===== config.mk =====
export PLATFORM = asap7
export DESIGN_NAME = bootrom_copy_ctrl
export DESIGN_NICKNAME = d
export VERILOG_FILES = /design/src/rtl/bootrom_copy_ctrl.sv
export SDC_FILE = /design/constraint.sdc
export NUM_CORES = 1
export LEC_CHECK = 0
export ABC_CLOCK_PERIOD_IN_PS = 330
export BUFFER_PORTS_ARGS = -buffer_cell BUFx4_ASAP7_75t_R
export CORE_ASPECT_RATIO = 1.4
export CORE_MARGIN = 1
export CORE_UTILIZATION = 40
export CORNER = TC
export CTS_BUF_LIST = BUFx4_ASAP7_75t_R
export DETAILED_ROUTE_END_ITERATION = 10
export PLACE_DENSITY = 0.65
export SETUP_SLACK_MARGIN = 40.0
export SYNTH_ARGS = -nofsm -noshare
export SYNTH_HDL_FRONTEND = slang
export SYNTH_SLANG_ARGS = --single-unit

===== constraint.sdc =====
# times in ps, capacitances in fF
create_clock -name I_clk -period 330 [get_ports I_clk]
set_clock_uncertainty 5 [all_clocks]
set_input_delay 66 -clock I_clk [delete_from_list [all_inputs] [get_ports I_clk]]
set_output_delay 66 -clock I_clk [all_outputs]
set_load 0.5 [all_outputs]

===== src/rtl/bootrom_copy_ctrl.sv =====
// Boot ROM to RAM copier holding the CPU in reset until done; option BOOTROM_COPY_CHECKSUM_EN.
// Latency: 3 cycles per 16-bit word (READ, WAIT, WRITE) with the RAM always ready.
// Backpressure: WRITE holds we/addr/data stable until I_ram_ready is sampled high.
module bootrom_copy_ctrl #(
    parameter int                ROM_AW       = 8,
    parameter int                RAM_AW       = 16,
    parameter int                BYTE_COUNT   = 256,
    parameter logic [RAM_AW-1:0] DEST_BASE    = '0,
    parameter logic [15:0]       EXPECTED_SUM = 16'h0000
) (
    input  logic              I_clk,
    input  logic              I_reset_n,
    input  logic              I_start,
    output logic              O_rom_enable,
    output logic [ROM_AW-1:0] O_rom_addr,
    input  logic [15:0]       I_rom_data,
    output logic              O_ram_we,
    output logic [RAM_AW-1:0] O_ram_addr,
    output logic [15:0]       O_ram_data,
    input  logic              I_ram_ready,
    output logic              O_busy,
    output logic              O_done,
    output logic              O_cpu_reset,
    output logic [15:0]       O_checksum,
    output logic              O_checksum_ok
);

    // One extra pointer bit lets a full 2^ROM_AW image finish without wrapping.
    localparam int            PW       = ROM_AW + 1;
    localparam logic [PW-1:0] LAST_PTR = PW'(BYTE_COUNT - 2);

    typedef enum logic [2:0] {
        S_IDLE,
        S_READ,
        S_WAIT,
        S_WRITE,
        S_DONE
    } state_t;

    state_t        state;
    logic [PW-1:0] ptr;
    logic [PW-1:0] ptr_next;
    logic          accept;
    logic          last_word;
    logic          release_ok;

    assign ptr_next  = ptr + PW'(2);
    assign accept    = (state == S_WRITE) && I_ram_ready;
    assign last_word = (ptr == LAST_PTR);

`ifdef BOOTROM_COPY_CHECKSUM_EN
    logic [15:0] sum_q;
    logic [15:0] sum_next;
    logic        sum_ok_q;

    assign sum_next   = sum_q + O_ram_data;
    assign release_ok = (sum_next == EXPECTED_SUM);

    always_ff @(posedge I_clk or negedge I_reset_n) begin
        if (!I_reset_n) begin
            sum_q    <= '0;
            sum_ok_q <= 1'b0;
        end else if ((state == S_IDLE) && I_start) begin
            sum_q    <= '0;
            sum_ok_q <= 1'b0;
        end else if (accept) begin
            sum_q <= sum_next;
            if (last_word) begin
                sum_ok_q <= release_ok;
            end
        end
    end

    assign O_checksum    = sum_q;
    assign O_checksum_ok = sum_ok_q;
`else
    logic unused_expected_sum;

    assign unused_expected_sum = ^EXPECTED_SUM;
    assign release_ok          = 1'b1;
    assign O_checksum          = '0;
    assign O_checksum_ok       = 1'b1;
`endif

    always_ff @(posedge I_clk or negedge I_reset_n) begin
        if (!I_reset_n) begin
            state        <= S_IDLE;
            ptr          <= '0;
            O_rom_enable <= 1'b0;
            O_rom_addr   <= '0;
            O_ram_we     <= 1'b0;
            O_ram_addr   <= '0;
            O_ram_data   <= '0;
            O_busy       <= 1'b0;
            O_done       <= 1'b0;
            O_cpu_reset  <= 1'b1;
        end else begin
            case (state)
                S_IDLE: begin
                    if (I_start) begin
                        state        <= S_READ;
                        ptr          <= '0;
                        O_busy       <= 1'b1;
                        O_rom_enable <= 1'b1;
                        O_rom_addr   <= '0;
                    end
                end
                S_READ: begin
                    O_rom_enable <= 1'b0;
                    state        <= S_WAIT;
                end
                S_WAIT: begin
                    // ROM word is valid only in this cycle; it lands in the write-data register.
                    O_ram_data <= I_rom_data;
                    O_ram_addr <= DEST_BASE + RAM_AW'(ptr);
                    O_ram_we   <= 1'b1;
                    state      <= S_WRITE;
                end
                S_WRITE: begin
                    if (I_ram_ready) begin
                        O_ram_we <= 1'b0;
                        if (last_word) begin
                            state       <= S_DONE;
                            O_busy      <= 1'b0;
                            O_done      <= 1'b1;
                            O_cpu_reset <= !release_ok;
                        end else begin
                            ptr          <= ptr_next;
                            O_rom_enable <= 1'b1;
                            O_rom_addr   <= ptr_next[ROM_AW-1:0];
                            state        <= S_READ;
                        end
                    end
                end
                S_DONE: begin
                    state <= S_DONE;
                end
                default: begin
                    state <= S_IDLE;
                end
            endcase
        end
    end

endmodule


==> results.sh, run 1 <==
export IMPL_setup_tns_ps=0
export IMPL_die_h_microns=12.3
export IMPL_grt_max_degree=41
export IMPL_areaGrowthSynthToFinish_pct=27.9
export IMPL_p_sw_w=0.0000582
export IMPL_drive_gt1_share_pct=34.8
export IMPL_crit_family="flip-flops"
export IMPL_grt_pass1_wl_microns=972
export IMPL_wl_per_cell_microns=1.52
export IMPL_fp_dieW_microns=9.38
export IMPL_criticalPathCategory="flip-flop to flip-flop"
export IMPL_layout_min_cycle_time_ps=279
export IMPL_ys_seq_elements=40
export IMPL_arrival_ps=317
export IMPL_drc=0
export IMPL_clkTransAtPathRegs_ps=24
export IMPL_boundaryPins=82
export IMPL_fin_cells=396
export IMPL_cts_setup_buffers=0
export IMPL_cp_max_fo=7
export IMPL_dr_first_iter_drc_count=70
export IMPL_cp_common_cell="OAI21x1"
export IMPL_async_flop_share_pct=100
export IMPL_synth_warnings=1
export IMPL_wirelength_microns=601
export IMPL_synth_cell_type_count=28
export IMPL_combPwrFrac_pct=7.8
export IMPL_gp_congestion=0.515
export IMPL_wl_m2_microns=207
export IMPL_slew_limit_headroom_pct=52.8
export IMPL_worstSetupStartpointType="flip-flop"
export IMPL_cp_end_kind="flip-flop"
export IMPL_synth_cells=232
export IMPL_worstPathCellList="INVx1 -> AND3x1 -> OAI21x1 -> BUFx3 -> OAI21x1 -> OA21x2"
export IMPL_grt_ovfl_total=0
export IMPL_cts_htree_levels=2
export IMPL_cts_root_buf="BUFx4"
export IMPL_final_nets=341
export IMPL_die_area_sq_um=116
export IMPL_rsz0062_at_grt="false"
export IMPL_start_util_pct=41.6
export IMPL_port_buffer_count=55
export IMPL_clock_sinks=40
export IMPL_intPower_w=0.000121
export IMPL_core_area_sq_um=73.4
export IMPL_leakagePower_nw=34.6
export IMPL_critPathSlowestCell="DFFASRHQNx1"
export IMPL_crit_cells=6
export IMPL_pwr_share_seq_pct=47.0
export IMPL_clk_latency_ps=57
export IMPL_period_share_pct=84.7
export IMPL_fmax_mhz=3580
export IMPL_vdd_drop_max_mv=1.90
export IMPL_vias=2098
export IMPL_p_per_area_mw_per_mm2=4590
export IMPL_hold_viol=0
export IMPL_max_cap_violations=0
export IMPL_n_antenna_cell=0
export IMPL_clockBufferDepth=2
export IMPL_slew_violations=0
export IMPL_dp_hpwl_microns=465
export IMPL_setup_viol=0
export IMPL_cts_tree="done"
export IMPL_critPathMaxStageDelay_ps=86
export IMPL_clkPwrFrac_pct=45.2
export IMPL_min_path_type="input pin to asynchronous set/reset pin"
export IMPL_crit_required_ps=367
export IMPL_final_util_pct=53.2
export IMPL_tightestPinTransition_ps=151
export IMPL_syn_area_sq_um=30.5
export IMPL_first_global_vias=2114
export IMPL_m3_wirelength_microns=299
export IMPL_cts_hold_buf=0
export IMPL_first_pass_iters=4
export IMPL_m4_length_microns=57
export IMPL_status="completed"
export IMPL_cts_buffers=5
export IMPL_fp_row_count=37
export IMPL_ff2ff_path_depth=6
export IMPL_final_antenna_net_count=0
export IMPL_avgSynthCellArea_sq_um=0.131
export IMPL_synth_yosys_seq_area_share_pct=49.7
export IMPL_vias_per_cell=5.30
export IMPL_ys_flop_type="DFFASRHQNx1"
export IMPL_place_inst=388
export IMPL_cp_buffers_inverters=2
export IMPL_postCtsResizedCells=0
export IMPL_grt_use_total_pct=6.62
export IMPL_switching_share_pct=32.5
[registers in the layout, summed over array words and instances, names as in the netlist, 2 cells and up]
signal	flops
O_rom_addr	6
state	3
O_ram_addr	8
ptr	2
O_ram_data	16
[worst reg2reg max path: cells and delay by family, from the launching register on]
kind                   cells  stage delay [ps]
AND/OR/NAND/NOR            1               39
AO/OA/AOI/OAI              3               67
buffers and inverters      2               70
flip-flops                 1               86
[per-layer routing]
layer	vias to the layer above	part of all wire (%)	GRT usage, %
M6	0	0	0
M7	-	0	0
M2	1110	34	13.2
M1	808	-	-
M4	45	9.5	2.76
M5	0	6.0	2.98
M3	135	50	13.6
[cell type report]
class / instances / area [sq um]
tie cells: 66 / 2.89
inverters: 41 / 1.79
well taps: 74 / 2.16
multi-input cells: 108 / 10.3
repair buffers: 59 / 5.96
flip-flops and latches: 40 / 15.2
clock buffers: 5 / 0.510
fillers: 463 / 34.4
clock inverters: 3 / 0.219
[cells by family (layout without fill, tap and decap cells)]
kind of cell	after synthesis	in the layout	share of synthesized area (%)
buffers and inverters	82	108	16.2
flip-flops	40	40	49.7
other	2	66	0.287
AO/OA/AOI/OAI	49	49	16.0
AND/OR/NAND/NOR	59	59	17.8
[path summary, 6_finish.rpt]
check,start,endpoint,slack (ps)
worst max-delay path,state[1]$_DFFE_PN0P_,O_rom_addr[5]$_DFFE_PN0P_,51
worst min-delay path,I_reset_n,O_ram_data[6]$_DFFE_PN0P_,17
worst max register to register,state[1]$_DFFE_PN0P_,O_rom_addr[5]$_DFFE_PN0P_,51
worst min register to register,O_ram_we$_DFFE_PN0P_,O_ram_we$_DFFE_PN0P_,51
max in group asynchronous,I_reset_n,O_cpu_reset$_DFFE_PN1P_,246
min in group I_clk,I_ram_ready,state[0]$_DFFE_PN0P_,40
[power groups by stage]
stage          combinational [W]  clock [W]  sequential [W]
2_1_floorplan         0.00000944          0       0.0000871
3_3_place_gp           0.0000136          0       0.0000871
3_5_place_dp           0.0000136          0       0.0000871
4_1_cts                0.0000136  0.0000834       0.0000842
5_1_grt                0.0000152  0.0000880       0.0000841
6_report               0.0000139  0.0000809       0.0000842
[synth_stat cells (2+ instances only)]
master | number | share of area, %
AND2x2 | 19 | 5.5
AND3x1 | 7 | 2.0
AO21x1 | 23 | 6.6
AO21x2 | 3 | 1.0
AOI21x1 | 2 | 0.77
BUFx2 | 39 | 9.3
BUFx6f | 2 | 0.96
DFFASRHQNx1 | 40 | 50
INVx1 | 41 | 5.9
NAND2x1 | 4 | 1.1
NOR2x1 | 5 | 1.4
OA211x2 | 2 | 0.77
OA21x2 | 12 | 4.0
OAI21x1 | 5 | 1.9
OR2x2 | 4 | 1.1
OR3x1 | 11 | 3.2
OR4x1 | 2 | 0.67
[through the flow]
stage	setup slack, ps	cell area (sq um)	power, W	hold slack (ps)
global route	40.3	39.0	0.000187	18.8
detailed placement	53.9	38.3	0.000101	51.6
CTS	50.7	39.0	0.000181	20.0
finish	50.5	39.0	0.000179	16.8
floorplan	81.7	33.3	0.0000965	34.3
global placement	56.6	38.3	0.000101	50.8
[cell usage in the layout (no fill, tap or decap), types with 2 or more instances in the layout]
cell type,n
NOR2x1,5
OR3x1,11
BUFx3,4
AO21x1,23
AND3x1,7
OR2x2,4
TIEHIx1,41
OA211x2,2
BUFx4,60
AOI21x1,2
INVx1,41
OAI21x1,5
NAND2x1,4
INVx3,3
AND2x2,19
AO21x2,3
DFFASRHQNx1,40
OR4x1,2
TIELOx1,25
OA21x2,12
Note: power is estimated with default switching activity, not from simulation.
==> run 2, diff against run 1 <==
ABC_CLOCK_PERIOD_IN_PS = 250   (was 330)
PLACE_DENSITY = 0.67   (was 0.65)
clock period = 250 ps   (was 330 ps; I/O delays follow)
==> run 2 against run 1 <==
Effect of this change:
- global-route usage grew 0.39 points
- die area is the same
- first-iteration DRC count shrank 37%
- the run now ends with negative setup slack unresolved
- sequential power up 32%
- core utilization up 11 points
- critical endpoint is now O_rom_addr[1]$_DFFE_PN0P_
- via count increased by 13%
- critical path depth unchanged
- sequential cell count stayed put
- clock power is 33% higher
- non-clock buffer count up 59
==> results.sh, run 2 (synthesized netlist as in run 1, its figures left out) <==
export IMPL_status="finished with violations"
export IMPL_violations="negative setup slack"
export IMPL_period_share_pct=100
export IMPL_n_antenna_cell=0
export IMPL_dp_hpwl_microns=455
export IMPL_vias=2376
export IMPL_drive_gt1_share_pct=48.8
export IMPL_cts_root_buf="BUFx4"
export IMPL_worstSetupStartpointType="flip-flop"
export IMPL_critPathMaxStageDelay_ps=65
export IMPL_cts_hold_buf=0
export IMPL_clk_latency_ps=56
export IMPL_pwr_share_seq_pct=46.6
export IMPL_p_per_area_mw_per_mm2=5070
export IMPL_fp_row_count=37
export IMPL_wl_per_cell_microns=1.47
export IMPL_combPwrFrac_pct=8.2
export IMPL_slew_violations=0
export IMPL_setup_viol=1
export IMPL_cts_tree="done"
export IMPL_drc=0
export IMPL_die_h_microns=12.3
export IMPL_criticalPathCategory="flip-flop to flip-flop"
export IMPL_boundaryPins=82
export IMPL_first_pass_iters=3
export IMPL_cts_htree_levels=2
export IMPL_port_buffer_count=55
export IMPL_vdd_drop_max_mv=1.99
export IMPL_cts_buffers=5
export IMPL_place_inst=398
export IMPL_grt_ovfl_total=0
export IMPL_core_area_sq_um=73.4
export IMPL_tightestPinTransition_ps=99.0
export IMPL_vias_per_cell=5.22
export IMPL_multiInputGateArea_sq_um=11.5
export IMPL_cp_max_fo=4
export IMPL_seq_area_sq_um=15.2
export IMPL_rsz0062_at_grt="true"
export IMPL_layout_commonest_cell="BUFx3"
export IMPL_dr_first_iter_drc_count=44
export IMPL_grt_use_total_pct=7.00
export IMPL_clock_sinks=40
export IMPL_p_sw_w=0.0000741
export IMPL_slew_limit_headroom_pct=69.1
export IMPL_cp_end_kind="flip-flop"
export IMPL_most_common_layout_cells="BUFx3 (52), TIEHIx1 (41), DFFASRHQNx1 (40), INVx1 (31), BUFx4f (27)"
export IMPL_grt_max_degree=41
export IMPL_dpl_cell_area_sq_um=39.4
export IMPL_largest_reg_flops=16
export IMPL_clockBufferDepth=2
export IMPL_wirelength_microns=667
export IMPL_fp_dieW_microns=9.38
export IMPL_fmax_mhz=4000
export IMPL_setup_tns_ps=-0.141
export IMPL_clkPwrFrac_pct=45.2
export IMPL_die_area_sq_um=116
export IMPL_timing_final_ws_setup_ps=-0.141
export IMPL_fillCellCount=397
export IMPL_final_util_pct=64.2
export IMPL_grt_pass1_wl_microns=1050
export IMPL_max_cap_violations=0
export IMPL_min_path_type="input pin to asynchronous set/reset pin"
export IMPL_critPathSlowestCell="DFFASRHQNx1"
export IMPL_hold_viol=0
export IMPL_top_register="O_ram_data"
export IMPL_fin_cells=455
export IMPL_first_global_vias=2277
export IMPL_layout_min_cycle_time_ps=250
export IMPL_areaGrowthSynthToFinish_pct=54.4
export IMPL_switching_share_pct=31.0
export IMPL_reg_top3="O_ram_data x16, O_ram_addr x8, O_rom_addr x6"
export IMPL_stdcell_area_sq_um=47.1
export IMPL_crit_required_ps=300
export IMPL_final_nets=400
export IMPL_intPower_w=0.000165
export IMPL_leakagePower_nw=54.9
export IMPL_clkTransAtPathRegs_ps=24
export IMPL_arrival_ps=300
export IMPL_start_util_pct=41.6
export IMPL_final_antenna_net_count=0
export IMPL_gp_congestion=0.521
export IMPL_worstPathCellList="BUFx3 -> OR3x1 -> OR3x2 -> AND3x2 -> AND2x2 -> AO21x2"
export IMPL_dp_slack_ps=6.43
## run 2: changes by cell type in the layout (fill, tap and decap cells not counted), sizes merged
cell  change
BUF      +60
INV       -1
## run 2: worst max-delay path, delay by kind of cell (launching register included)
kind,cells,cell delay (ps)
AND/OR/NAND/NOR,4,129
flip-flops,1,65
buffers and inverters,1,25
AO/OA/AOI/OAI,1,25
## run 2: area by class of cell
| class | count | share of cell area [%] |
|---|---|---|
| Multi-Input combinational cell | 108 | 24.5 |
| Timing Repair Buffer | 118 | 26.7 |
| Inverter | 41 | 4.30 |
| Clock inverter | 2 | 0.279 |
| Sequential cell | 40 | 32.2 |
| Tap cell | 74 | 4.58 |
| Clock buffer | 6 | 1.30 |
| Tie cell | 66 | 6.13 |
## run 2: per-stage QoR
stage / hold slack (ps) / total power, W
3_3_place_gp: 49.7 / 0.000133
6_report: 0.527 / 0.000239
5_1_grt: 0.346 / 0.000248
2_1_floorplan: 18.3 / 0.000127
3_5_place_dp: 49.4 / 0.000133
4_1_cts: 3.25 / 0.000240
## run 2: layer usage
layer  GRT usage (%)  vias up  wire length, microns
M1                 -      926                     -
M2              14.7     1262                   238
M3              14.2      144                   331
M4              2.66       44                    63
M5              2.83        0                    35
M6                 0        0                     0
M7                 0        -                     0
## run 2: power by group through the flow
stage          Sequential [W]  Clock, W  Combinational (W)
2_1_floorplan        0.000115         0          0.0000125
3_3_place_gp         0.000115         0          0.0000178
3_5_place_dp         0.000115         0          0.0000178
4_1_cts              0.000111  0.000110          0.0000187
5_1_grt              0.000111  0.000116          0.0000212
6_report             0.000111  0.000108          0.0000195
## run 2: path summary, 6_finish.rpt
kind	startpoint	to	slack, ps	depth (start not counted)
min in group I_clk	I_ram_ready	state[0]$_DFFE_PN0P_	25	3
max in group asynchronous	I_reset_n	O_cpu_reset$_DFFE_PN1P_	188	1
setup / recovery	O_rom_addr[1]$_DFFE_PN0P_	O_rom_addr[1]$_DFFE_PN0P_	-0.1	6
hold / removal	I_reset_n	O_ram_data[3]$_DFFE_PN0P_	0.5	1
setup reg to reg	O_rom_addr[1]$_DFFE_PN0P_	O_rom_addr[1]$_DFFE_PN0P_	-0.1	6
hold reg to reg	O_cpu_reset$_DFFE_PN1P_	O_cpu_reset$_DFFE_PN1P_	64	2
## run 2: what timing repair did
item / 4_1_cts / 5_1_grt
pin swaps: 10 / 9
endpoints found under the hold margin: 0 / 0
resized for setup: 56 / 39
setup buffers: 24 / 24
cloned: 1 / 0
setup endpoints to repair: 53 / 73
==> run 3, diff against run 2 <==
CORE_UTILIZATION = 43   (was 40)
CTS_BUF_LIST = BUFx8_ASAP7_75t_R BUFx16f_ASAP7_75t_R   (was BUFx4_ASAP7_75t_R)
PLACE_DENSITY = 0.71   (was 0.67)
==> run 3 against run 2 <==
Effect of this change:
- the flow now finishes without violations
- global-route usage grew 0.85 points
- die area shrank 5.7%
- combinational power hardly changed
- sequential power about the same
- core utilization up 4.2 points
- first-iteration DRC count fell by 4.5%
- setup slack better by 13 ps
- critical path depth shrank 2
- critical path type unchanged
- critical endpoint is now O_done$_DFFE_PN0P_
- largest cell class unchanged
- largest power group is now the clock network
- highest routed layer unchanged
==> results.sh, run 3 (synthesized netlist as in run 1, its figures left out) <==
export IMPL_status="completed"
export IMPL_clk_latency_ps=48
export IMPL_first_pass_iters=5
export IMPL_largest_reg_flops=16
export IMPL_cts_htree_levels=2
export IMPL_vdd_drop_max_mv=2.40
export IMPL_worstPathCellList="OR4x1 -> OR5x1 -> OR3x1 -> NAND2x1"
export IMPL_setup_viol=0
export IMPL_timing_final_ws_setup_ps=12.7
export IMPL_worstSetupStartpointType="flip-flop"
export IMPL_cts_hold_buf=0
export IMPL_gp_congestion=0.521
export IMPL_cp_max_fo=3
export IMPL_start_util_pct=44.3
export IMPL_rsz0062_at_grt="true"
export IMPL_die_area_sq_um=109
export IMPL_core_area_sq_um=68.8
export IMPL_criticalPathCategory="flip-flop to flip-flop"
export IMPL_cts_buffers=5
export IMPL_layout_min_cycle_time_ps=237
export IMPL_cp_end_kind="flip-flop"
export IMPL_fillCellCount=379
export IMPL_leakagePower_nw=54.6
export IMPL_grt_max_degree=41
export IMPL_m4_length_microns=82
export IMPL_clock_sinks=40
export IMPL_fp_row_count=36
export IMPL_wirelength_microns=696
export IMPL_grt_pass1_wl_microns=1060
export IMPL_dr_first_iter_drc_count=42
export IMPL_layout_commonest_cell="BUFx4"
export IMPL_crit_required_ps=276
export IMPL_top_register="O_ram_data"
export IMPL_port_buffer_count=55
export IMPL_boundaryPins=82
export IMPL_p_per_area_mw_per_mm2=5780
export IMPL_grt_ovfl_total=0
export IMPL_reg_top3="O_ram_data x16, O_ram_addr x8, O_rom_addr x6"
export IMPL_setup_tns_ps=0
export IMPL_period_share_pct=94.9
export IMPL_first_global_vias=2272
export IMPL_drive_gt1_share_pct=48.0
export IMPL_dp_hpwl_microns=450
export IMPL_max_cap_violations=0
export IMPL_tightestPinTransition_ps=96.1
export IMPL_drc=0
export IMPL_fp_dieW_microns=9.12
export IMPL_arrival_ps=263
export IMPL_clockBufferDepth=2
export IMPL_most_common_layout_cells="BUFx4 (49), BUFx3 (43), TIEHIx1 (41), DFFASRHQNx1 (40), INVx1 (33)"
export IMPL_grt_use_total_pct=7.86
export IMPL_critPathMaxStageDelay_ps=68
export IMPL_wl_m2_microns=226
export IMPL_fmax_mhz=4210
export IMPL_cts_tree="done"
export IMPL_n_antenna_cell=0
export IMPL_critPathSlowestCell="DFFASRHQNx1"
export IMPL_min_path_type="input pin to asynchronous set/reset pin"
export IMPL_dp_slack_ps=4.30
export IMPL_final_antenna_net_count=0
export IMPL_final_nets=396
export IMPL_die_h_microns=12.0
export IMPL_clkTransAtPathRegs_ps=17
export IMPL_cts_root_buf="BUFx8"
export IMPL_vias=2435
export IMPL_vias_per_cell=5.42
export IMPL_slew_violations=0
export IMPL_m3_wirelength_microns=353
export IMPL_areaGrowthSynthToFinish_pct=54.3
export IMPL_slew_limit_headroom_pct=70.0
export IMPL_wl_per_cell_microns=1.55
export IMPL_hold_viol=0
==> run 3: area by class of cell <==
class	count	area, sq um	area share (%)
Clock buffer	5	0.875	1.86
Clock inverter	3	0.219	0.465
Tie cell	66	2.89	6.14
Sequential cell	40	15.2	32.2
Timing Repair Buffer	113	12.1	25.7
Multi-Input combinational cell	109	11.7	24.8
Inverter	41	2.01	4.28
Tap cell	72	2.10	4.46
==> run 3: repair_timing <==
action | 4_1_cts | 5_1_grt
resized for setup | 52 | 19
endpoints found under the setup margin | 44 | 49
gates cloned | 4 | 1
pin swaps | 15 | 19
setup buffers | 25 | 15
==> run 3: worst paths after layout <==
check,startpoint,to,slack (ps),cells past startpoint
min in group I_clk,I_ram_ready,state[0]$_DFFE_PN0P_,35,3
max,O_rom_addr[1]$_DFFE_PN0P_,O_done$_DFFE_PN0P_,13,4
min,I_reset_n,O_ram_data[3]$_DFFE_PN0P_,12,1
max reg2reg,O_rom_addr[1]$_DFFE_PN0P_,O_done$_DFFE_PN0P_,13,4
max in group asynchronous,I_reset_n,O_cpu_reset$_DFFE_PN1P_,177,1
min reg2reg,O_cpu_reset$_DFFE_PN1P_,O_cpu_reset$_DFFE_PN1P_,62,2
==> run 3: report_power, final <==
group	internal, W	total (W)	switching [W]
logic	0.00000736	0.0000192	0.0000118
registers	0.000112	0.000112	0
clock network	0.0000727	0.000141	0.0000681
total	0.000192	0.000272	0.0000799
==> run 3: critical path, delay by kind of cell (launching register included) <==
kind,cells,cell delay (ps)
simple gates,4,146
flops,1,68
==> run 3: per-layer routing <==
metal | vias up | track usage (%) | part of all wire, %
M1 | 919 | - | -
M4 | 43 | 3.42 | 12
M3 | 157 | 17.2 | 51
M5 | 0 | 2.74 | 4.9
M7 | - | 0 | 0
M2 | 1316 | 14.9 | 32
M6 | 0 | 0 | 0
==> run 3: stage by stage <==
stage | instance area, sq um | power [W] | hold WS (ps) | cells | utilization (%)
finish | 47.0 | 0.000272 | 12.5 | 449 | 68.4
global route | 47.0 | 0.000281 | 12.2 | 449 | 68.4
CTS | 44.4 | 0.000272 | 14.2 | 433 | 64.6
detailed placement | 39.1 | 0.000133 | 49.1 | 396 | 56.9
global placement | 39.1 | 0.000133 | 49.9 | 396 | 56.9
floorplan | 33.5 | 0.000127 | 18.3 | 296 | -
